File: src/rtl/mul_err_sweep_ctrl.sv
// mul_err_sweep_ctrl: exhaustive error sweep controller for one combinational
// WIDTH x WIDTH approximate unsigned multiplier under test.
// Steps every operand pair {op_a, op_b} through the multiplier, one per cycle,
// then accumulates error count, sum of |error| and max |error| through a
// two-stage pipeline. Handshake: start -> busy -> done.
// Optional macro MUL_ERR_SWEEP_BIAS_EN adds the signed error-sum output err_bias.
module mul_err_sweep_ctrl #(
  parameter int unsigned WIDTH = 6
) (
  input  logic                   clk,
  input  logic                   rst,
  input  logic                   start,
  input  logic                   abort,
  output logic [WIDTH-1:0]       op_a,
  output logic [WIDTH-1:0]       op_b,
  input  logic [2*WIDTH-1:0]     approx_p,
  output logic                   busy,
  output logic                   done,
  output logic [2*WIDTH:0]       err_count,
  output logic [4*WIDTH-1:0]     err_sum,
`ifdef MUL_ERR_SWEEP_BIAS_EN
  output logic [2*WIDTH-1:0]     err_max,
  output logic signed [4*WIDTH:0] err_bias
`else
  output logic [2*WIDTH-1:0]     err_max
`endif
);

  localparam int unsigned PW = 2 * WIDTH;

  localparam logic [1:0] S_IDLE  = 2'd0;
  localparam logic [1:0] S_RUN   = 2'd1;
  localparam logic [1:0] S_DRAIN = 2'd2;
  localparam logic [1:0] S_DONE  = 2'd3;

  logic [1:0]         state_q, state_d;
  logic [WIDTH-1:0]   op_a_q, op_a_d;
  logic [WIDTH-1:0]   op_b_q, op_b_d;
  logic               busy_q, busy_d;
  logic               done_q, done_d;
  logic               valid_q, valid_d;
  logic [PW-1:0]      approx_q, approx_d;
  logic [PW-1:0]      exact_q, exact_d;
  logic [PW:0]        err_count_q, err_count_d;
  logic [4*WIDTH-1:0] err_sum_q, err_sum_d;
  logic [PW-1:0]      err_max_q, err_max_d;
`ifdef MUL_ERR_SWEEP_BIAS_EN
  logic signed [4*WIDTH:0] err_bias_q, err_bias_d;
`endif

  logic [PW-1:0] mag;
  logic [PW-1:0] vec_nxt;
  logic          last_vec;
  logic          acc_en;
  logic          clr_acc;

  // Stage-2 absolute error between registered approximate and exact products
  always_comb begin
    mag = (approx_q >= exact_q) ? (approx_q - exact_q) : (exact_q - approx_q);
  end

  // Next-state, operand stepping, stage-1 capture and accumulation
  always_comb begin
    state_d     = state_q;
    op_a_d      = op_a_q;
    op_b_d      = op_b_q;
    valid_d     = 1'b0;
    approx_d    = approx_q;
    exact_d     = exact_q;
    err_count_d = err_count_q;
    err_sum_d   = err_sum_q;
    err_max_d   = err_max_q;
`ifdef MUL_ERR_SWEEP_BIAS_EN
    err_bias_d  = err_bias_q;
`endif
    acc_en      = 1'b0;
    clr_acc     = 1'b0;
    vec_nxt     = {op_a_q, op_b_q} + PW'(1);
    last_vec    = &{op_a_q, op_b_q};

    case (state_q)
      S_IDLE, S_DONE: begin
        if (start) begin
          state_d = S_RUN;
          op_a_d  = '0;
          op_b_d  = '0;
          clr_acc = 1'b1;
        end
      end
      S_RUN: begin
        if (abort) begin
          state_d = S_IDLE;
        end else begin
          valid_d  = 1'b1;
          approx_d = approx_p;
          exact_d  = {{WIDTH{1'b0}}, op_a_q} * {{WIDTH{1'b0}}, op_b_q};
          // the +1 wraps the operand pair back to 0 after the last vector
          {op_a_d, op_b_d} = vec_nxt;
          acc_en   = valid_q;
          if (last_vec) begin
            state_d = S_DRAIN;
          end
        end
      end
      S_DRAIN: begin
        if (abort) begin
          state_d = S_IDLE;
        end else begin
          acc_en  = valid_q;
          state_d = S_DONE;
        end
      end
      default: state_d = S_IDLE;
    endcase

    if (clr_acc) begin
      err_count_d = '0;
      err_sum_d   = '0;
      err_max_d   = '0;
`ifdef MUL_ERR_SWEEP_BIAS_EN
      err_bias_d  = '0;
`endif
    end else if (acc_en) begin
      if (mag != '0) begin
        err_count_d = err_count_q + (PW+1)'(1);
      end
      err_sum_d = err_sum_q + (4*WIDTH)'(mag);
      if (mag > err_max_q) begin
        err_max_d = mag;
      end
`ifdef MUL_ERR_SWEEP_BIAS_EN
      // zero-extended operands; modular subtraction yields the signed difference
      err_bias_d = err_bias_q + ((4*WIDTH+1)'(approx_q) - (4*WIDTH+1)'(exact_q));
`endif
    end

    busy_d = (state_d == S_RUN) || (state_d == S_DRAIN);
    done_d = (state_d == S_DONE);
  end

  // State registers with synchronous active-high reset
  always_ff @(posedge clk) begin
    if (rst) begin
      state_q     <= S_IDLE;
      op_a_q      <= '0;
      op_b_q      <= '0;
      busy_q      <= 1'b0;
      done_q      <= 1'b0;
      valid_q     <= 1'b0;
      approx_q    <= '0;
      exact_q     <= '0;
      err_count_q <= '0;
      err_sum_q   <= '0;
      err_max_q   <= '0;
`ifdef MUL_ERR_SWEEP_BIAS_EN
      err_bias_q  <= '0;
`endif
    end else begin
      state_q     <= state_d;
      op_a_q      <= op_a_d;
      op_b_q      <= op_b_d;
      busy_q      <= busy_d;
      done_q      <= done_d;
      valid_q     <= valid_d;
      approx_q    <= approx_d;
      exact_q     <= exact_d;
      err_count_q <= err_count_d;
      err_sum_q   <= err_sum_d;
      err_max_q   <= err_max_d;
`ifdef MUL_ERR_SWEEP_BIAS_EN
      err_bias_q  <= err_bias_d;
`endif
    end
  end

  assign op_a      = op_a_q;
  assign op_b      = op_b_q;
  assign busy      = busy_q;
  assign done      = done_q;
  assign err_count = err_count_q;
  assign err_sum   = err_sum_q;
  assign err_max   = err_max_q;
`ifdef MUL_ERR_SWEEP_BIAS_EN
  assign err_bias  = err_bias_q;
`endif

endmodule

File: config.mk
export PLATFORM = ihp-sg13g2
export DESIGN_NAME = mul_err_sweep_ctrl
export DESIGN_NICKNAME = d
export VERILOG_FILES = /design/src/rtl/mul_err_sweep_ctrl.sv
export SDC_FILE = /design/constraint.sdc
export NUM_CORES = 1
export LEC_CHECK = 0
export BUFFER_PORTS_ARGS = -buffer_cell sg13g2_buf_4
export CORE_MARGIN = 35
export CORE_UTILIZATION = 40
export DETAILED_ROUTE_END_ITERATION = 8
export PLACE_DENSITY_LB_ADDON = 0.3
export SETUP_SLACK_MARGIN = 0.4
export SYNTH_ARGS = -nofsm -noshare
export SYNTH_HDL_FRONTEND = slang
export SYNTH_SLANG_ARGS = --single-unit
export TNS_END_PERCENT = 30
File: constraint.sdc
create_clock -name clk -period 3.3 [get_ports clk]
set_input_delay 0.165 -clock clk [delete_from_list [all_inputs] [get_ports clk]]
set_output_delay 0.165 -clock clk [all_outputs]
set_load 0.01 [all_outputs]
File: ihp-sg13g2_excerpts/config.mk
# From ihp-sg13g2/config.mk (excerpt)
# The design's config.mk overrides what is set with ?=.
export DONT_USE_CELLS += \
sg13g2_lgcp_1 \
sg13g2_sighold \
sg13g2_slgcp_1 \
sg13g2_dfrbp_2
export IO_PLACER_V ?= Metal2
export IO_PLACER_H ?= Metal3
export CORE_MARGIN ?= 17.5
export PLACE_DENSITY ?= 0.65
export MIN_ROUTING_LAYER    ?= Metal2
export MAX_ROUTING_LAYER    ?= Metal5
File: ihp-sg13g2_excerpts/tech.lef
# From ihp-sg13g2/lef/sg13g2_tech.lef (excerpt)
LAYER Metal1
  TYPE ROUTING ;
  DIRECTION HORIZONTAL ;
  PITCH 0.42 ;
  WIDTH 0.16 ;
END Metal1
LAYER Metal2
  TYPE ROUTING ;
  DIRECTION VERTICAL ;
  PITCH 0.48 ;
  WIDTH 0.20 ;
END Metal2
LAYER Metal3
  TYPE ROUTING ;
  DIRECTION HORIZONTAL ;
  PITCH 0.42 ;
  WIDTH 0.20 ;
END Metal3
LAYER Metal4
  TYPE ROUTING ;
  DIRECTION VERTICAL ;
  PITCH 0.48 ;
  WIDTH 0.20 ;
END Metal4
LAYER Metal5
  TYPE ROUTING ;
  DIRECTION HORIZONTAL ;
  PITCH 0.42 ;
  WIDTH 0.20 ;
END Metal5
# From ihp-sg13g2/lef/sg13g2_stdcell.lef (excerpt)
SITE CoreSite
  CLASS CORE ;
  SIZE 0.48 BY 3.78 ;
END CoreSite
File: ihp-sg13g2_excerpts/setRC.tcl
# From ihp-sg13g2/setRC.tcl (excerpt)
# Resistance in kohm and capacitance in pF, per um of wire. Final timing uses extracted values instead.
set_layer_rc -layer Metal2 -resistance 2.53519E-03 -capacitance 1.69121E-04
set_layer_rc -layer Metal3 -resistance 1.54329E-03 -capacitance 1.82832E-04
set_layer_rc -layer Metal4 -resistance 6.31424E-04 -capacitance 1.66454E-04
set_layer_rc -layer Metal5 -resistance 6.84051E-04 -capacitance 8.57431E-05
set_wire_rc -signal -resistance 2.07259E-03 -capacitance 1.73072E-04
set_wire_rc -clock -resistance 2.48603E-03 -capacitance 1.44812E-04
File: ihp-sg13g2_excerpts/cells.lib
/* Parts of the Liberty data used for synthesis and timing (excerpt, values as in the source). It
   holds, for a selection of cell families, the type with the most instances after synthesis (run
   1). Some cells of the worst setup path after synthesis (run 1) are included. Some of that path's
   arcs have their delay table, with only the index points near the path's slews and loads. Of an
   arc's conditions, only those that set its delay on the path are kept. Other cells, attributes and
   tables are omitted. */
/* ihp-sg13g2/lib/sg13g2_stdcell_typ_1p20V_25C.lib */
library (sg13g2_stdcell_typ_1p20V_25C) {
  delay_model : table_lookup;
  capacitive_load_unit (1,pf);
  leakage_power_unit : "1pW";
  time_unit : "1ns";
  voltage_unit : "1V";
  nom_temperature : 25;
  nom_voltage : 1.2;
  operating_conditions (sg13g2_stdcell_typ_1p20V_25C) {
    process : 1;
    temperature : 25;
    voltage : 1.2;
  }
  lu_table_template (TIMING_DELAY_7x7ds1) {
    variable_1 : input_net_transition;
    variable_2 : total_output_net_capacitance;
  }
  cell (sg13g2_a21oi_1) {
    area : 9.072;
    cell_leakage_power : 114.477;
    pin (Y) {
      direction : "output";
      function : "!((A1*A2)+B1)";
    }
    pin (A1) {
      direction : "input";
      capacitance : 0.00301392;
      rise_capacitance : 0.00298592;
      fall_capacitance : 0.00304192;
    }
    pin (A2) {
      direction : "input";
      capacitance : 0.00304949;
      rise_capacitance : 0.00309582;
      fall_capacitance : 0.00300316;
    }
    pin (B1) {
      direction : "input";
      capacitance : 0.00287829;
      rise_capacitance : 0.0029488;
      fall_capacitance : 0.00280779;
    }
  }
  cell (sg13g2_a221oi_1) {
    area : 14.5152;
    pin (Y) {
      direction : "output";
      function : "!((A1*A2)+(B1*B2)+C1)";
      timing () {
        related_pin : "B1";
        timing_sense : negative_unate;
        timing_type : combinational;
        when : "(A1 * !A2 * B2 * !C1)";
        cell_rise (TIMING_DELAY_7x7ds1) {
          index_1 ("0.0186, 0.0966");
          index_2 ("0.001, 0.0234, 0.039");
          values ( \
            "0.0954356, 0.296232, 0.433787", \
            "0.122105, 0.32595, 0.464102" \
          );
        }
      }
    }
    pin (A1) {
      direction : "input";
      capacitance : 0.00296655;
      rise_capacitance : 0.00294125;
      fall_capacitance : 0.00299185;
    }
    pin (A2) {
      direction : "input";
      capacitance : 0.00300247;
      rise_capacitance : 0.00305076;
      fall_capacitance : 0.00295419;
    }
    pin (B1) {
      direction : "input";
      capacitance : 0.00292453;
      rise_capacitance : 0.00291621;
      fall_capacitance : 0.00293285;
    }
    pin (B2) {
      direction : "input";
      capacitance : 0.00302059;
      rise_capacitance : 0.00308525;
      fall_capacitance : 0.00295594;
    }
    pin (C1) {
      direction : "input";
      capacitance : 0.0028559;
      rise_capacitance : 0.00293337;
      fall_capacitance : 0.00277843;
    }
  }
  cell (sg13g2_buf_2) {
    area : 9.072;
    pin (X) {
      direction : "output";
      function : "A";
      timing () {
        related_pin : "A";
        timing_sense : positive_unate;
        timing_type : combinational;
        cell_rise (TIMING_DELAY_7x7ds1) {
          index_1 ("0.0966, 0.174, 0.3294");
          index_2 ("0.001, 0.0468");
          values ( \
            "0.0935084, 0.164723", \
            "0.117733, 0.190429", \
            "0.152792, 0.229717" \
          );
        }
      }
    }
    pin (A) {
      direction : "input";
      capacitance : 0.00261926;
      rise_capacitance : 0.002663;
      fall_capacitance : 0.00257552;
    }
  }
  cell (sg13g2_dfrbpq_1) {
    area : 48.9888;
    cell_leakage_power : 510.516;
    pin (Q) {
      direction : "output";
      function : "IQ";
      timing () {
        related_pin : "CLK";
        timing_sense : non_unate;
        timing_type : rising_edge;
        cell_fall (TIMING_DELAY_7x7ds1) {
          index_1 ("0.0186, 0.0966");
          index_2 ("0.001, 0.0234");
          values ( \
            "0.154285, 0.209118", \
            "0.191894, 0.246853" \
          );
        }
      }
    }
    pin (CLK) {
      direction : "input";
      capacitance : 0.00276968;
      rise_capacitance : 0.00296935;
      fall_capacitance : 0.00253673;
    }
    pin (D) {
      direction : "input";
      capacitance : 0.00141962;
      rise_capacitance : 0.00140953;
      fall_capacitance : 0.00142972;
    }
    pin (RESET_B) {
      direction : "input";
      capacitance : 0.00508666;
      rise_capacitance : 0.00509659;
      fall_capacitance : 0.00507838;
    }
    ff (IQ,IQN) {
      clear : "RESET_B'";
      clocked_on : "CLK";
      next_state : "D";
    }
  }
  cell (sg13g2_nand2_1) {
    area : 7.2576;
    cell_leakage_power : 81.2456;
    pin (Y) {
      direction : "output";
      function : "!(A*B)";
    }
    pin (A) {
      direction : "input";
      capacitance : 0.00288593;
      rise_capacitance : 0.00292764;
      fall_capacitance : 0.00284422;
    }
    pin (B) {
      direction : "input";
      capacitance : 0.00297812;
      rise_capacitance : 0.00309603;
      fall_capacitance : 0.0028602;
    }
  }
  cell (sg13g2_nand3_1) {
    area : 9.072;
    pin (Y) {
      direction : "output";
      function : "!(A*B*C)";
      timing () {
        related_pin : "C";
        timing_sense : negative_unate;
        timing_type : combinational;
        cell_fall (TIMING_DELAY_7x7ds1) {
          index_1 ("0.0186, 0.0966, 0.174");
          index_2 ("0.001, 0.0234");
          values ( \
            "0.0571511, 0.192513", \
            "0.0828929, 0.223763", \
            "0.099889, 0.250183" \
          );
        }
      }
    }
    pin (A) {
      direction : "input";
      capacitance : 0.00287977;
      rise_capacitance : 0.00291574;
      fall_capacitance : 0.0028438;
    }
    pin (B) {
      direction : "input";
      capacitance : 0.00300949;
      rise_capacitance : 0.00311491;
      fall_capacitance : 0.00290407;
    }
    pin (C) {
      direction : "input";
      capacitance : 0.00297917;
      rise_capacitance : 0.00310025;
      fall_capacitance : 0.00285809;
    }
  }
  cell (sg13g2_nor2_1) {
    area : 7.2576;
    cell_leakage_power : 82.9235;
    pin (Y) {
      direction : "output";
      function : "!(A+B)";
    }
    pin (A) {
      direction : "input";
      capacitance : 0.00304068;
      rise_capacitance : 0.00301218;
      fall_capacitance : 0.00306918;
    }
    pin (B) {
      direction : "input";
      capacitance : 0.00291906;
      rise_capacitance : 0.00299277;
      fall_capacitance : 0.00284534;
    }
  }
  cell (sg13g2_or3_1) {
    area : 12.7008;
    pin (X) {
      direction : "output";
      function : "(A+B+C)";
      timing () {
        related_pin : "A";
        timing_sense : positive_unate;
        timing_type : combinational;
        cell_fall (TIMING_DELAY_7x7ds1) {
          index_1 ("0.0186, 0.0966, 0.174");
          index_2 ("0.001, 0.0234, 0.039");
          values ( \
            "0.132965, 0.207909, 0.245782", \
            "0.159973, 0.235072, 0.273302", \
            "0.178827, 0.255109, 0.293378" \
          );
        }
      }
    }
    pin (A) {
      direction : "input";
      capacitance : 0.00259423;
      rise_capacitance : 0.00260481;
      fall_capacitance : 0.00258366;
    }
    pin (B) {
      direction : "input";
      capacitance : 0.00252763;
      rise_capacitance : 0.00256438;
      fall_capacitance : 0.00249088;
    }
    pin (C) {
      direction : "input";
      capacitance : 0.00240308;
      rise_capacitance : 0.00249939;
      fall_capacitance : 0.00230678;
    }
  }
}
# [After elaboration in Yosys (flattened, before gate mapping)]
# Index checks and enable logic that the tools add are counted.
[op_classes] mul=1 n_mux=16 bitwise_logic=2 order_cmp=2 n_reduce_logical=13 add_sub_neg=5 n_eq_ne=8
[ops] operator="$add A24 B12 Y24" count=1
[ops] operator="$pmux W6 S2" count=2
[ops] operator="$sub A12 B12 Y12" count=2
[ops] operator="$mux W6" count=3
[ops] operator="$add A13 B1 Y13 const B" count=1
[ops] operator="$add A12 B1 Y12 const B" count=1
[ops] operator="$ge A12 B12 Y1" count=1
[ops] operator="$gt A12 B12 Y1" count=1
[ops] operator="$mul A6 B6 Y12" count=1
[ops] operator="$mux W12" count=1
[ops] operator="$reduce_and A12 Y1" count=1
[ops] operator="$reduce_bool A12 Y1" count=1
[ops] operator="$eq A2 B2 Y1 const B" count=4
[ops] operator="$mux W2" count=4
[ops] operator="$reduce_or A2 Y1" count=4
[ops] operator="$pmux W2 S3" count=1
[ops] operator="$reduce_and A2 Y1" count=3
[ops] operator="$mux W1" count=5
[ops] operator="$eq A2 B1 Y1 const B" count=2
[ops] operator="$ne A2 B2 Y1 const B" count=2
[ops] operator="$reduce_and A3 Y1" count=1
[ops] operator="$logic_not A2 Y1" count=1
[ops] operator="$not A1 Y1" count=2
[ops] operator="$reduce_bool A2 Y1" count=1
[ops] operator="$logic_or A1 B1 Y1" count=1
[word_totals] register_bits=90

# [Logic depth before layout (Yosys ltp)]
# Gate-level depths: netlist (run 1).
[depth] word_depth=6 ltp_mapped=22 ltp_nobuf=15

# [Worst setup path after synthesis (run 1)]
# Ideal clock, no wire load.
[synth_path] path_kind="register to register" from="register exact_q[8]" to="register err_sum_q[23], in the netlist err_sum[23]" setup_time_ps=122 arrival_time_ps=2767 stages_incl_launch_ff=20 synth_period_minus_slack_ps=2889 slack_ps=411 path_buffers=4 required_ps=3178 path_cell_list="dfrbpq_1 buf_8 xor2_1 nor4_2 nand4_1 buf_4 or3_1 a221oi_1 a21o_1 nand3_1 a221oi_1 o21ai_1 a221oi_1 buf_2 o21ai_1 a221oi_1 o21ai_1 buf_4 nand4_1 mux2_1"
[synth_between] elab_chain_len=3 elab_cells_between_ends=5
[synth_rtl] element="start, declared" line="43" rtl="logic [PW-1:0] exact_q, exact_d;"
[synth_rtl] element="start signal, assigned" line="166" rtl="exact_q <= exact_d;"
[synth_rtl] element="$sub A12 B12 Y12 or $ge A12 B12 Y1 (tied branches)" line="59" rtl="mag = (approx_q >= exact_q) ? (approx_q - exact_q) : (exact_q - approx_q);"
[synth_rtl] element="$mux W12 *" line="59"
[synth_rtl] element="$add A24 B12 Y24 *" line="127" rtl="err_sum_d = err_sum_q + (4*WIDTH)'(mag);"
[synth_rtl] element="end signal, assigned" line="168" rtl="err_sum_q <= err_sum_d;"
[synth_rtl] element="end, declared" line="45" rtl="logic [4*WIDTH-1:0] err_sum_q, err_sum_d;"
# Mark *: on every way between the ends. The rest lies on a longest branch, timed or not.
# A chain may end at the register's enable or synchronous reset.

# [Worst setup path in the final report (run 1)]
[layout_path] from="register exact_q[10]" to="register err_sum_q[19], in the netlist err_sum[19]"
# Same word-level chain as after synthesis.

# [Use of the excerpt's cells after synthesis (run 1)]
[synth_cell_usage] cell="nand2_1" count=136 area_um2=987.0
[synth_cell_usage] cell="nor2_1" count=128 area_um2=929.0
[synth_cell_usage] cell="dfrbpq_1" count=90 area_um2=4409.0
[synth_cell_usage] cell="a21oi_1" count=82 area_um2=743.9
[synth_cell_usage] cell="nand3_1" count=30 area_um2=272.2
[synth_cell_usage] cell="a221oi_1" count=25 area_um2=362.9
[synth_cell_usage] cell="or3_1" count=6 area_um2=76.2
[synth_cell_usage] cell="buf_2" count=5 area_um2=45.4
[synth_cell_usage] cell="other types (30)" count=528 area_um2=5495.3
[synth_cell_usage] cell="total" count=1030 area_um2=13320.8

# [Slew, load and delay along the worst setup path after synthesis (run 1)]
# Ideal clock, no wire load.
[synth_launch] path_kind="register to register" launch_clk_at_ns=0.0000
[synth_arcs] cell="dfrbpq_1" arc="CLK -> Q" edges="rise -> fall" in_slew_ns=0.0000 fanout=1 load_cap_pF=0.0084 cell_delay_ns=0.1635 out_arrival_ns=0.1635
[synth_arcs] cell="buf_8" arc="A -> X" edges="fall -> fall" in_slew_ns=0.0358 fanout=6 load_cap_pF=0.0190 cell_delay_ns=0.0776 out_arrival_ns=0.2410
[synth_arcs] cell="xor2_1" arc="A -> X" edges="fall -> fall" in_slew_ns=0.0233 fanout=4 load_cap_pF=0.0164 cell_delay_ns=0.1317 out_arrival_ns=0.3728
[synth_arcs] cell="nor4_2" arc="B -> Y" edges="fall -> rise" in_slew_ns=0.1124 fanout=2 load_cap_pF=0.0060 cell_delay_ns=0.1653 out_arrival_ns=0.5381
[synth_arcs] cell="nand4_1" arc="A -> Y" edges="rise -> fall" in_slew_ns=0.1166 fanout=1 load_cap_pF=0.0036 cell_delay_ns=0.1096 out_arrival_ns=0.6477
[synth_arcs] cell="buf_4" arc="A -> X" edges="fall -> fall" in_slew_ns=0.0912 fanout=5 load_cap_pF=0.0175 cell_delay_ns=0.1089 out_arrival_ns=0.7566
[synth_arcs] cell="or3_1" arc="A -> X" edges="fall -> fall" in_slew_ns=0.0307 fanout=3 load_cap_pF=0.0087 cell_delay_ns=0.1629 out_arrival_ns=0.9195
[synth_arcs] cell="a221oi_1" arc="B1 -> Y" edges="fall -> rise" in_slew_ns=0.0516 fanout=3 load_cap_pF=0.0090 cell_delay_ns=0.1793 out_arrival_ns=1.0988
[synth_arcs] cell="a21o_1" arc="A2 -> X" edges="rise -> rise" in_slew_ns=0.1813 fanout=2 load_cap_pF=0.0062 cell_delay_ns=0.1606 out_arrival_ns=1.2594
[synth_arcs] cell="nand3_1" arc="C -> Y" edges="rise -> fall" in_slew_ns=0.0432 fanout=4 load_cap_pF=0.0117 cell_delay_ns=0.1307 out_arrival_ns=1.3901
[synth_arcs] cell="a221oi_1" arc="A2 -> Y" edges="fall -> rise" in_slew_ns=0.1306 fanout=3 load_cap_pF=0.0099 cell_delay_ns=0.2386 out_arrival_ns=1.6287
[synth_arcs] cell="o21ai_1" arc="A1 -> Y" edges="rise -> fall" in_slew_ns=0.1943 fanout=2 load_cap_pF=0.0058 cell_delay_ns=0.1184 out_arrival_ns=1.7471
[synth_arcs] cell="a221oi_1" arc="A2 -> Y" edges="fall -> rise" in_slew_ns=0.0732 fanout=1 load_cap_pF=0.0027 cell_delay_ns=0.1547 out_arrival_ns=1.9018
[synth_arcs] cell="buf_2" arc="A -> X" edges="rise -> rise" in_slew_ns=0.1039 fanout=6 load_cap_pF=0.0194 cell_delay_ns=0.1244 out_arrival_ns=2.0262
[synth_arcs] cell="o21ai_1" arc="A1 -> Y" edges="rise -> fall" in_slew_ns=0.0533 fanout=3 load_cap_pF=0.0088 cell_delay_ns=0.0928 out_arrival_ns=2.1191
[synth_arcs] cell="a221oi_1" arc="A1 -> Y" edges="fall -> rise" in_slew_ns=0.1000 fanout=3 load_cap_pF=0.0096 cell_delay_ns=0.2134 out_arrival_ns=2.3325
[synth_arcs] cell="o21ai_1" arc="A1 -> Y" edges="rise -> fall" in_slew_ns=0.1885 fanout=2 load_cap_pF=0.0065 cell_delay_ns=0.1209 out_arrival_ns=2.4534
[synth_arcs] cell="buf_4" arc="A -> X" edges="fall -> fall" in_slew_ns=0.0760 fanout=10 load_cap_pF=0.0287 cell_delay_ns=0.1094 out_arrival_ns=2.5628
[synth_arcs] cell="nand4_1" arc="B -> Y" edges="fall -> rise" in_slew_ns=0.0382 fanout=1 load_cap_pF=0.0051 cell_delay_ns=0.0507 out_arrival_ns=2.6136
[synth_arcs] cell="mux2_1" arc="S -> X" edges="rise -> fall" in_slew_ns=0.0510 fanout=1 load_cap_pF=0.0014 cell_delay_ns=0.1538 out_arrival_ns=2.7673
[synth_path_end] arrival_time_ns=2.7673 required_ns=3.1783 slack_ns=0.4110

==> flow_results.org, run 1 <==
** Power
- Areal power density over the cells :: between 150 and 200 mW/mm²
- Across the VDD grid, the largest voltage drop is 5.91 mV.
- Static leakage :: 1080 nW
- In this run switching power makes up 20.8% of total power.
- Cell internal power was estimated by the tool at 0.00245 W.
- Power spent charging and discharging nets :: around 0.00064 W
- In this run, the clock network consumes 34.9% of the power.
- Portion of total power attributed to sequential cells :: 48.7%
- Combinational logic burns 16.4% of the power.

** Synth
- The share of synthesized area in the top cell type comes to approximately 33%.
- Averaged over all synthesized cells, the footprint is 12.9 µm².
- Ys flop type :: dfrbpq_1
- After synthesis the cells add up to 0.0133 mm².
- Top cells by instance count after synthesis :: nand2_1 (136), nor2_1 (128), dfrbpq_1 (90)
- For this run, the register share of the synthesized area comes to roughly a third.
- The synthesized design contains 90 register bits.
- Most frequent cell after synthesis :: nand2_1
- Post-synth top area cell :: dfrbpq_1
- Counting every instance in the synthesized netlist gives 1030.
- Number of different library cells in the post-synthesis netlist :: 38
- For this run, the number of Yosys warnings is 1.
- In the post-synthesis netlist, the biggest area contributors are dfrbpq_1 (33%), nand2_1 (7.4%), nor2_1 (7.0%).

** Critical path
- In this run the critical register-to-register path is captured at err_sum[19].
- Along the worst path, the maximum fanout reaches 8.
- The worst setup path is launched from a flip-flop.
- The setup path with the least slack is of type reg -> reg.
- In this run the number of cells on the critical path is 32.
- Critical register-to-register path startpoint :: exact_q[10]
- The kind of cell with the highest combined delay along the critical path is buffers and inverters.
- In this run the worst setup path terminates at err_sum[19].
- STA classifies the critical path endpoint as a flip-flop.
- Cell repeated most along the worst path :: buf_1
- Slack of the worst reg-to-reg path :: ~0.22 ns
- The worst register-to-register path has a depth of 32.
- Number of buffers and inverters on the critical path :: 25
- Critical Path Start :: exact_q[10]
- For the worst setup path, the data arrival time is 3.26 ns.
- The largest single stage delay on the critical path is 0.21 ns.
- Required time at the worst-slack endpoint :: 3.47 ns
- The slowest stage of the critical path belongs to the cell dfrbpq_2.

** Detailed routing
- Routed wirelength normalized by instance count :: 22.6 µm
- First-pass iteration count of the detailed router :: 4
- Detail-routed via count per cell :: 5.67
- In this run, the number of DRC markers left after iteration 0 of detailed routing was 364.
- The routed design has 29600 µm of wire.
- For this run, design rule violations remaining after detail routing come to 0.
- For this block, the via count after detailed routing is 7407.
- The count of nets left with antenna violations once routing finished came out at 0.

** Die
- The die covers 0.0638 mm².
- Die extent in x :: 252 µm
- Rows :: 47
- Core area :: 0.0324 mm²
- Once the floorplan was initialized, standard cells occupied 41.1% of the core.
- Die outline height :: 252 µm
- Tap cell instance count :: 0
- Pin placement for this block handled 79 I/O pins.

** Flow run
- MaxCap Viol Count :: 0

** STA
- Number of max-slew violations in the final report :: 0
- Achievable frequency :: between 300 and 400 MHz
- In the post-route analysis, the smallest setup slack over all paths is 0.219 ns.
- Final setup fails :: 0
- Final cycle utilization of the critical path :: between 90% and 100%
- The number of failing hold endpoints at the final stage is 0.
- Slew of the pin with the lowest slew margin :: 0.332 ns
- Clock skew on the completed layout was measured at 0.00428 ns.
- On the final layout, the worst hold slack is 0.0330 ns.
- Max-slew headroom at the worst pin :: 86.8%
- The max-fanout violation count came to 1.
- Setup Total Neg Slack :: 0 ns
- Setup repair after global routing could not meet its margin everywhere.
- The clock period could shrink to 3.08 ns.

** Place
- The count of buffers added on input and output ports is just under 80.
- Global placement routability congestion :: 0.512
- Worst-case setup slack after placement :: between 0.04 and 0.05 ns
- Summed over all nets, the half-perimeter wirelength after detailed placement is ~23000 µm.
- Placed Instances :: 1198

** Clocking
- In this run the deepest clock path goes through 2 buffers.
- H-tree depth reported by CTS :: 4
- Insertion delay of the later-clocked pin in the worst-skew pair :: 0.30 ns
- Clock tree from TritonCTS :: built
- Library cell used as clock root buffer :: buf_8
- CTS clock-pin slew for the worst setup and hold paths :: 0.03 ns
- Clock tree synthesis found a total of 90 sinks.
- In this run, CTS created clock tree buffers numbering 17.

** Global routing
- Global routing usage summed across all routing layers :: 5.98%
- Number of antenna violations at the first check in global routing :: 0
- First-pass GRT wire length :: between 40000 and 50000 µm
- Total grt overflow :: 0
- The via count of the first global-routing pass was ~7300.
- Maximum number of pins on one net before global-route repair :: 17

** Run status
- The flow ran to the end, but the final reports show violations.
- Violated checks :: fanout limit

** Final layout
- Relative to the synthesized area, the layout overhead comes to 24.4%.
- Number of cells in the finished layout apart from fillers :: 1306
- Cells fill between 50 and 60% of the core in the end.
- In the final layout, the share of cells above drive strength 1 is 12.0%.
- Layout net count :: 1318
- The repair_antennas step left the layout with diodes totalling 0.

** Hold path
- The worst hold path begins at approx_p[3].
- Hold Path Class :: in -> reg
==> worst reg2reg max path: cells and delay by family, from the launching register on <==
family                 cells  stage delay (ns)
AO/OA/AOI/OAI              3             0.36
flip-flops                 1             0.21
AND/OR/NAND/NOR            1             0.13
multiplexers               1             0.18
XOR/XNOR                   2             0.26
buffers and inverters     25             1.83
==> state kept, by name (all words and copies together) (netlist names) <==
register and cells:
err_max 12, err_count 13, op_a 6, approx_q 12, busy 1, state_q 2, op_b 6, valid_q 1
done 1, exact_q 12, err_sum 24
==> cell families after synthesis <==
logic type / after synthesis / synth area share [%]
mux: 13 / 1.77
xor+xnor: 90 / 9.81
simple gates: 505 / 32.3
other cells: 1 / 0.0545
buf+inv: 114 / 6.48
compound gates: 217 / 16.5
flops: 90 / 33.1
==> how the worst min path moves through the flow <==
stage / end / slack [ns] / cells past startpoint
3_3_place_gp: state_q[0] / 0.31 / 2
4_1_cts: approx_q[3] / 0.02 / 3
6_report: approx_q[3] / 0.03 / 3
5_1_grt: approx_q[3] / 0.01 / 3
2_1_floorplan: approx_q[0] / 0.27 / 2
3_5_place_dp: err_max[9] / 0.31 / 2
==> power by group through the flow <==
stage | sequential, W | clock [W] | combinational, W
after detailed placement | 0.00152 | 0 | 0.000400
after global routing | 0.00151 | 0.00114 | 0.000562
after floorplan | 0.00151 | 0 | 0.000302
after CTS | 0.00151 | 0.00110 | 0.000470
after global placement | 0.00152 | 0 | 0.000397
final | 0.00151 | 0.00108 | 0.000508
==> cell type report <==
class / instances / area (µm²)
clock buffers: 17 / 749
clock inverters: 6 / 32.7
fillers: 1927 / 15800
inverters: 39 / 214
multi-input cells: 825 / 8080
flip-flops and latches: 90 / 4420
tie cells: 90 / 653
repair buffers: 239 / 2430
==> routing by layer <==
metal	routed length, µm	vias up	GRT usage (%)
Metal1	-	3983	-
Metal4	1010	2	0.271
Metal5	4	-	0
Metal3	13400	189	9.92
Metal2	15100	3233	14.2
==> through the flow <==
step / total power, W / area [µm²]
after floorplan: 0.00182 / 14000
after global placement: 0.00191 / 15000
after detailed placement: 0.00192 / 15000
after CTS: 0.00308 / 16400
after global routing: 0.00321 / 16600
final: 0.00309 / 16600
==> cell usage in the layout (no fill, tap or decap), types with 4 or more instances in the layout <==
cell type	netlist	layout
nand2_1	136	135
buf_1	59	129
nor2_1	128	127
tiehi	1	90
dfrbpq_1	90	82
a21oi_1	82	81
buf_4	9	81
o21ai_1	77	77
xnor2_1	63	63
nand2b_1	45	45
inv_1	39	44
and2_1	37	37
nor3_1	36	35
nand3_1	30	30
xor2_1	27	27
a221oi_1	25	25
buf_2	5	25
nor2b_1	29	24
a21o_1	16	16
buf_16	0	16
a22oi_1	15	15
mux2_1	13	13
nand4_1	11	11
and3_1	10	9
or2_1	9	9
nor4_1	8	8
nand3b_1	8	8
dfrbpq_2	0	8
nor2b_2	2	7
or3_1	6	6
nor3_2	3	4
buf_8	2	4
==> repair_timing <==
action | 4_1_cts | 5_1_grt
setup endpoints to repair | 26 | 30
hold endpoints to repair | 1 | 0
pin swaps | 30 | 22
hold buffers | 1 | 0
setup buffers | 66 | 18
resized for setup | 16 | 25
cloned | 0 | 0
(Power assumes the default switching activity.)
==> run 2, diff against run 1 <==
--- a/config.mk
+++ b/config.mk
@@ -5,6 +5,8 @@
 export SDC_FILE = /design/constraint.sdc
 export NUM_CORES = 1
 export LEC_CHECK = 0
+export ABC_AREA = 1
+export ABC_CLOCK_PERIOD_IN_PS = 2800
 export BUFFER_PORTS_ARGS = -buffer_cell sg13g2_buf_4
 export CORE_MARGIN = 35
 export CORE_UTILIZATION = 40
==> constraint.sdc (replaced) <==
create_clock -name clk -period 2.8 [get_ports clk]
set_input_delay 0.14 -clock clk [delete_from_list [all_inputs] [get_ports clk]]
set_output_delay 0.14 -clock clk [all_outputs]
set_load 0.01 [all_outputs]
==> run 2 against run 1 <==
The flow still finishes with violations (fanout limit); first-iteration DRC count down 27%; combinational power up 63%; synthesized cell count decreased by 10%; maximum frequency rose by 14%; routed wire length fell by 12%; clock power up 18%; sequential cell count stayed put; register-to-register slack got worse by 0.11 ns; via count down 12%; clock-buffer cell count did not move; global-route usage shrank 0.093 points; critical path type unchanged; largest power group unchanged; highest routed layer is now Metal4.
==> flow_results.org, run 2 <==
** Run status
- The flow ran to the end, but the final reports show violations.
- Violated checks :: fanout limit

** Hold path
- The path class of the tightest hold or removal check is in -> reg.

** Critical path
- For this design, the slowest cell found on the critical path is dfrbpq_2.
- The critical path is of the reg -> reg type.
- The arrival time at the worst endpoint was 2.88 ns (-0.38 ns).
- Crit path launch type :: flip-flop
- The critical path data required time is 2.99 ns (-0.48 ns).
- The maximum fanout encountered on the critical timing path is 3 (-5).
- Cell repeated most along the worst path :: buf_1
- Delay contributed by the slowest stage of the critical path :: 0.20 ns (about the same)
- Critical path capture point type :: flip-flop

** STA
- RSZ-0062 raised after global routing :: true
- The number of failing hold endpoints at the final stage came to 0 (unchanged).
- Final critical path time including I/O delays and setup :: 2.70 ns (-0.385 ns)
- The final number of setup-violating endpoints came to 0 (unchanged).
- The setup TNS after final layout was 0 ns (unchanged).
- The achievable frequency came to 371 MHz (+14%).
- Pins over their fanout limit :: 1 (unchanged)
- The worst slew slack as a fraction of its limit came to 89.2% (+2.4 points).
- The final cycle utilization of the critical path came to 96.3% (+2.9 points).
- Layout Skew :: 0.0206 ns (+0.0163 ns)
- The slew at the pin with the worst max-slew slack is 0.271 ns (-0.0614 ns).
- Number of max-slew violations in the final report :: 0 (unchanged)

** Final layout
- The number of cells in the finished layout apart from fillers came to 1234 (-5.5%).
- Antenna diode instance count :: 0 (unchanged)
- The flip-flop count of the largest register after layout is 24 (unchanged).
- The share of layout cells above drive strength 1 came to 18.2% (+6.1 points).
- Fill cell instance count of the final layout :: 1675 (-13%)
- The number of nets in the final layout came to 1246 (-5.5%).
- Leading cell type in the layout, fill and taps excluded :: nand2_1
- Register area :: 0.00442 mm² (unchanged)
- Compared with the post-synthesis result, the final layout area differs by 32.2%.
- Area taken by multi-input logic gates :: 0.00642 mm² (-21%)
- The library cells used most frequently in the layout, excluding fill and tap cells, are nand2_1 (144), buf_1 (138), inv_1 (116), tiehi (90), a21oi_1 (87).

** Global routing
- The first-pass GRT wire length came to 40200 µm (-13%).
- Number of antenna violations at the first check in global routing :: 0 (unchanged)
- Total grt overflow :: 0 (unchanged)
- Maximum number of pins on one net before global-route repair :: 17 (unchanged)
- Via count of the first global-routing pass :: 6414 (-12%)
- The all-layer global routing usage is 5.89% (-0.093 points).

** Power
- Static leakage :: 889 nW (-17%)
- Areal power density over the cells :: 253 mW/mm² (+35%)
- The peak supply drop is 5.20 mV (-12%).

** Synth
- The top-area cell type share of the netlist area came to 37.9% (+4.8 points).
- Number of warnings printed during yosys synthesis :: 1 (unchanged)
- The area of the mapped netlist was 0.0116 mm² (-13%).
- The sequential fraction of the synthesis area came to 37.9% (+4.8 points).
- The post-synthesis average cell area is 12.6 µm² (-2.6%).
- Among all flip-flop cells after synthesis, the most frequent one is dfrbpq_1.
- Leading post-synthesis cells by cell area :: dfrbpq_1 (38%), nand2_1 (10%), a21oi_1 (7.3%)
- Ranked by instance count, the synthesized netlist is headed by nand2_1 (162), inv_1 (117), a21oi_1 (93).
- The synthesized instance count was 924 (-10%).
- Total of flip-flops plus latches after synthesis :: 90 (unchanged)
- Most frequent cell after synthesis :: nand2_1
- Post-synth top area cell :: dfrbpq_1
- Number of different library cells in the post-synthesis netlist :: 34 (-11%)

** Die
- The floorplan die height came to 241 µm (-4.7%).
- Core area :: 0.0283 mm² (-13%)
- Die extent in x :: 241 µm (-4.7%)
- Rows :: 44 (-6.4%)
- The tap cell count was 0 (unchanged).
- The initial standard-cell utilization of the core is 41.1% (-0.052 points).
- The number of ports placed on the die boundary was 79 (unchanged).
- Total die area :: 0.0579 mm² (-9.2%)

** Detailed routing
- Routed Metal3 length :: 10800 µm (-19%)
- The via count normalized by instance count was 5.28 (-7.0%).
- The final wirelength came to 26000 µm (-12%).
- The total number of vias was 6510 (-12%).
- Post-route Metal2 wirelength :: 14300 µm (-5.3%)
- Count of antenna-violating nets left after detailed routing :: 0 (unchanged)
- The Metal4 wirelength from detailed routing was 891 µm (-12%).
- The number of DRC violations after detailed routing came to 0 (unchanged).
- Starting DRT DRC Count :: 266 (-27%)
- First-pass iteration count of the detailed router :: 4 (unchanged)
- The final routed wire length divided by cell count came to 21.1 µm (-6.8%).

** Place
- Placed Instances :: 1104 (-7.8%)
- Global placement routability congestion :: 0.508 (-0.66%)
- Detailed-placement wirelength estimate :: 20200 µm (-12%)
- The count of input and output buffers was 78 (unchanged).

** Clocking
- CTS clock-pin slew for the worst setup and hold paths :: 0.03 ns (about the same)
- Library cell used as clock root buffer :: buf_8
- The number of buffers created by CTS was 17 (unchanged).
- The CTS H-tree depth came to 4 (unchanged).
- The number of sinks on the clock net came to 90 (unchanged).
- TritonCTS built the clock tree.
- Maximum buffer depth of the clock tree :: 2 (unchanged)
- The clock latency at the later pin of the worst-skew pair is 0.31 ns (about the same).

** Flow run
- The max-capacitance violation count is 0 (unchanged).
-- run 2: power by group --
group	switching (W)	internal, W
registers	0.0000126	0.00177
clock network	0.000407	0.000862
logic	0.000481	0.000349
-- run 2: worst max-delay path: cells and delay by family, from the launching register on --
| kind | cells | cell delay (ns) |
|---|---|---|
| compound gates | 3 | 0.23 |
| xor+xnor | 1 | 0.12 |
| buf+inv | 15 | 0.98 |
| flops | 1 | 0.20 |
| simple gates | 12 | 1.03 |
-- run 2: cell type report --
class,instances,share of cell area (%)
Multi-Input combinational cell,672,41.7
Sequential cell,90,28.8
Timing Repair Buffer,230,15.3
Clock buffer,17,4.87
Inverter,129,4.84
Tie cell,90,4.25
Clock inverter,6,0.212
-- run 2: per-stage QoR --
step                utilization [%]  worst slack [ns]  instance area (µm²)  power (W)  hold WS [ns]
global placement               47.6            0.0227                13500    0.00238         0.289
finish                         54.3             0.104                15400    0.00388        0.0585
CTS                            52.8             0.230                15000    0.00379        0.0370
detailed placement             47.6           -0.0214                13500    0.00238         0.292
global route                   54.3            -0.160                15400    0.00405        0.0209
floorplan                         -             0.390                12300    0.00225         0.271
-- run 2: logic make-up (layout without fill, tap and decap cells) --
kind of cell	after synthesis	count (layout)	synth area share, %
simple gates	418	418	30.0
compound gates	187	187	15.2
buf+inv	161	382	8.53
flops	90	90	37.9
xor+xnor	67	67	8.36
other cells	1	90	0.0624
-- run 2: worst paths after layout --
kind	start	to	slack, ns	cells past startpoint
max	exact_q[2]	err_sum[10]	0.10	31
min	approx_p[7]	approx_q[7]	0.06	3
max reg2reg	exact_q[2]	err_sum[10]	0.10	31
min reg2reg	approx_q[6]	approx_q[6]	0.30	2
-- run 2: layer usage --
layer | up-vias | global-route usage [%] | share of wire (%)
Metal5 | - | 0 | 0
Metal4 | 0 | 0.0814 | 3.4
Metal3 | 166 | 9.34 | 42
Metal2 | 2794 | 14.7 | 55
Metal1 | 3550 | - | -
-- run 2: timing repair --
action | in CTS | in global routing
endpoints found under the hold margin | 1 | 0
setup endpoints to repair | 28 | 31
setup buffers | 74 | 32
pin swaps | 28 | 23
gates resized for setup | 37 | 38
hold buffers | 1 | 0
==> run 3, diff against run 2 <==
--- a/config.mk
+++ b/config.mk
@@ -8,6 +8,7 @@
 export ABC_AREA = 1
 export ABC_CLOCK_PERIOD_IN_PS = 2800
 export BUFFER_PORTS_ARGS = -buffer_cell sg13g2_buf_4
+export CORE_ASPECT_RATIO = 1.5
 export CORE_MARGIN = 35
 export CORE_UTILIZATION = 40
 export DETAILED_ROUTE_END_ITERATION = 8
==> run 3 against run 2 <==
The run still ends with fanout limit unresolved; power increased by 0.62%; die area grew 0.85%; first-iteration DRC count increased by 53%; maximum frequency shrank 0.87%; sequential power is essentially flat; clock power barely moved; final area grew 3.4%; global-route usage increased by 0.092 points.
==> flow_results.org, run 3 (synthesis results as in run 2) <==
** Run status
- Outcome :: finished with violations
- The final reports fail on fanout limit.

** Final layout
- The layout filler cell count is 1619 (-3.3%).
- Area overhead of the layout relative to synthesis :: 36.6%
- Share of final-layout standard cells stronger than drive strength 1 :: 22.3% (+4.1 points)
- The number of nets in the final layout came to 1277 (+2.5%).
- The antenna cell count is 0 (unchanged).
- Leaving out fill and tap cells, the most frequent cells in the layout are buf_1 (154), nand2_1 (126), inv_1 (112), tiehi (90), a21oi_1 (85).
- Max FFs per register :: 24 (unchanged)
- Leaving out fill and tap cells, the most frequent cell in the layout is buf_1.
- Final Core Density :: 55.9% (+1.7 points)

** Critical path
- Crit path launch type :: flip-flop
- Number of cell instances on the worst register-to-register path :: 32 (+3.2%)
- Cell repeated most along the worst path :: buf_1
- The arrival time at the worst endpoint was 2.87 ns (about the same).
- The critical path data required time is 2.95 ns (-0.04 ns).
- Number of buffers and inverters on the critical path :: 15 (unchanged)
- Number of logic stages on the critical path including buffering :: 32 (+3.2%)
- Broken down by cell family, the worst path's largest delay share belongs to simple AND/OR/NAND/NOR gates.
- The delay of the slowest cell on the worst path was 0.19 ns (about the same).
- STA classifies the critical path endpoint as a flip-flop.
- The worst setup path is of the reg -> reg kind.
- For this design, the slowest cell found on the critical path is dfrbpq_2.
- Slack of the worst reg-to-reg path :: 0.08 ns (-0.02 ns)
- Critical path peak fanout :: 4 (+1)

** Global routing
- Via count of the first global-routing pass :: 6394 (-0.31%)
- The all-layer global routing usage was 5.98% (+0.092 points).
- Highest-utilization routing layer at the global route stage :: Metal2
- The Metal4 usage is 0.374% (+0.29 points).
- Number of antenna violations at the first check in global routing :: 0 (unchanged)
- The Metal2 track demand over resource in global routing came to 16.1% (+1.4 points).
- Metal3 usage :: 8.39% (-0.95 points)
- First-pass GRT wire length :: 40800 µm (+1.6%)
- The total overflow reported by the global router came to 0 (unchanged).
- Maximum number of pins on one net before global-route repair :: 17 (unchanged)

** Place
- Detailed-placement wirelength estimate :: 20200 µm (-0.11%)
- The worst slack after detailed placement came to 0.0247 ns (+0.0461 ns).
- The count of input and output buffers came to 78 (unchanged).
- The final weighted congestion of routability-driven global placement was 0.509 (+0.14%).

** Detailed routing
- Total Wirelength :: 27300 µm (+4.9%)
- The detailed-router iteration count before antenna repair was 5 (+1).
- The number of nets still failing antenna checks after routing came to 0 (unchanged).
- The number of DRC violations after detailed routing came to 0 (unchanged).
- Routed wirelength normalized by instance count :: 21.6 µm (+2.3%)
- The total number of vias was 6830 (+4.9%).
- Detail-routed via count per cell :: 5.40 (+2.3%)
- The first-iteration detailed-routing DRC count was 406 (+53%).

** STA
- Achievable frequency :: 368 MHz (-0.87%)
- Pins over their fanout limit :: 1 (unchanged)
- Number of max-slew violations in the final report :: 0 (unchanged)
- RSZ-0062 raised after global routing :: true
- The slew at the pin with the worst max-slew slack came to 0.217 ns (-0.0537 ns).
- The worst setup margin was 0.0808 ns (-0.0236 ns).
- Layout Skew :: 0.00822 ns (-0.0124 ns)
- The shortest clock period the worst path allows after layout came to 2.72 ns (+0.0236 ns).
- The worst slew slack as a fraction of its limit came to 91.3% (+2.1 points).
- The number of failing hold endpoints at the final stage came to 0 (unchanged).
- The final cycle utilization of the critical path is 97.1% (+0.84 points).
- The final number of setup-violating endpoints came to 0 (unchanged).

** Power
- Static leakage :: 874 nW (-1.7%)
- Part of the total power dissipated in combinational logic :: 21.7% (+0.3 points)
- The power density normalized to cell area is 246 mW/mm² (-2.7%).
- The peak supply drop was 5.23 mV (+0.51%).
- Portion of total power attributed to sequential cells :: 45.7% (-0.3 points)
- Internal power contribution :: 0.00300 W (+0.40%)
- The clock network power share is 32.5% (-0.2 points).
- The switching power came to 0.000912 W (+1.3%).
- Switching power as a share of total power :: 23.3% (+0.16 points)

** Die
- The standard-cell row count is 54 (+23%).
- Total die area :: 0.0584 mm² (+0.85%)
- I/O pin cnt :: 79 (unchanged)
- Initial cell density of the core :: 41.0% (-0.10 points)
- The placeable core area came to 0.0284 mm² (+0.26%).
- The tap cell count was 0 (unchanged).
- Die extent in x :: 209 µm (-13%)
- The floorplan die height was 279 µm (+16%).

** Flow run
- MaxCap Viol Count :: 0 (unchanged)

** Clocking
- Insertion delay of the later-clocked pin in the worst-skew pair :: 0.30 ns (about the same)
- The number of sinks on the clock net came to 90 (unchanged).
- The clock transition at the registers of the reported paths was 0.03 ns (about the same).
- The maximum clock path buffer count is 2 (unchanged).
- The CTS H-tree depth is 4 (unchanged).
- Library cell used as clock root buffer :: buf_8
- TritonCTS built the clock tree.
- Inserted Clock Buffers :: 17 (unchanged)

** Hold path
- Hold Path Depth :: 3 (unchanged)
- The worst hold path belongs to the class in -> reg.
-- run 3: cell count changes in the layout (fill, tap and decap cells not counted), moves of 8 or more --
cell / change
nand2_1: -18
nand2_2: +18
dfrbpq_1: -8
dfrbpq_2: +8
buf_8: +8
buf_1: +16
-- run 3: what timing repair did --
item | CTS | global route
pin swaps | 29 | 47
setup buffers | 95 | 36
hold buffers | 1 | 0
resized for setup | 34 | 103
hold endpoints to repair | 4 | 0
setup endpoints to repair | 28 | 46
-- run 3: final timing paths --
check / from / to
worst max register to register: exact_q[9] / err_sum[14]
worst max-delay path: exact_q[9] / err_sum[14]
worst min register to register: approx_q[10] / approx_q[10]
worst min-delay path: approx_p[7] / approx_q[7]
-- run 3: power groups by stage --
stage	registers, W	clock network, W	logic [W]
2_1_floorplan	0.00180	0	0.000458
3_3_place_gp	0.00180	0	0.000583
3_5_place_dp	0.00180	0	0.000589
4_1_cts	0.00178	0.00129	0.000688
5_1_grt	0.00179	0.00134	0.000929
6_report	0.00179	0.00127	0.000850
-- run 3: area by class of cell --
type	instances	area, µm²	share of cell area, %
multi-input combinational	672	6540	41.2
sequential	90	4440	27.9
timing repair buffer	261	2730	17.2
inverter	129	751	4.73
clock buffer	17	749	4.71
tie	90	653	4.11
clock inverter	6	32.7	0.205
-- run 3: through the flow --
stage,total power [W],TNS [ns],hold WS (ns),instance area [µm²],cells
after floorplan,0.00225,0,0.271,12300,1013
after global placement,0.00238,0,0.286,13500,1110
after detailed placement,0.00239,0,0.289,13500,1110
after CTS,0.00377,0,0.0383,15200,1229
after global routing,0.00406,-2.22,0.0229,15900,1265
final,0.00391,0,0.0521,15900,1265
-- run 3: per-layer routing --
layer   wire [µm]  vias up  share of wire (%)
Metal3      10200      263                 37
Metal4       1930        4                7.1
Metal2      15100     2955                 55
Metal1          -     3608                  -
Metal5         28        -               0.10
-- run 3: tightest hold or removal path: stages --
cell     delay, ns
buf_4         0.06
o21ai_1       0.09
a21oi_1       0.03
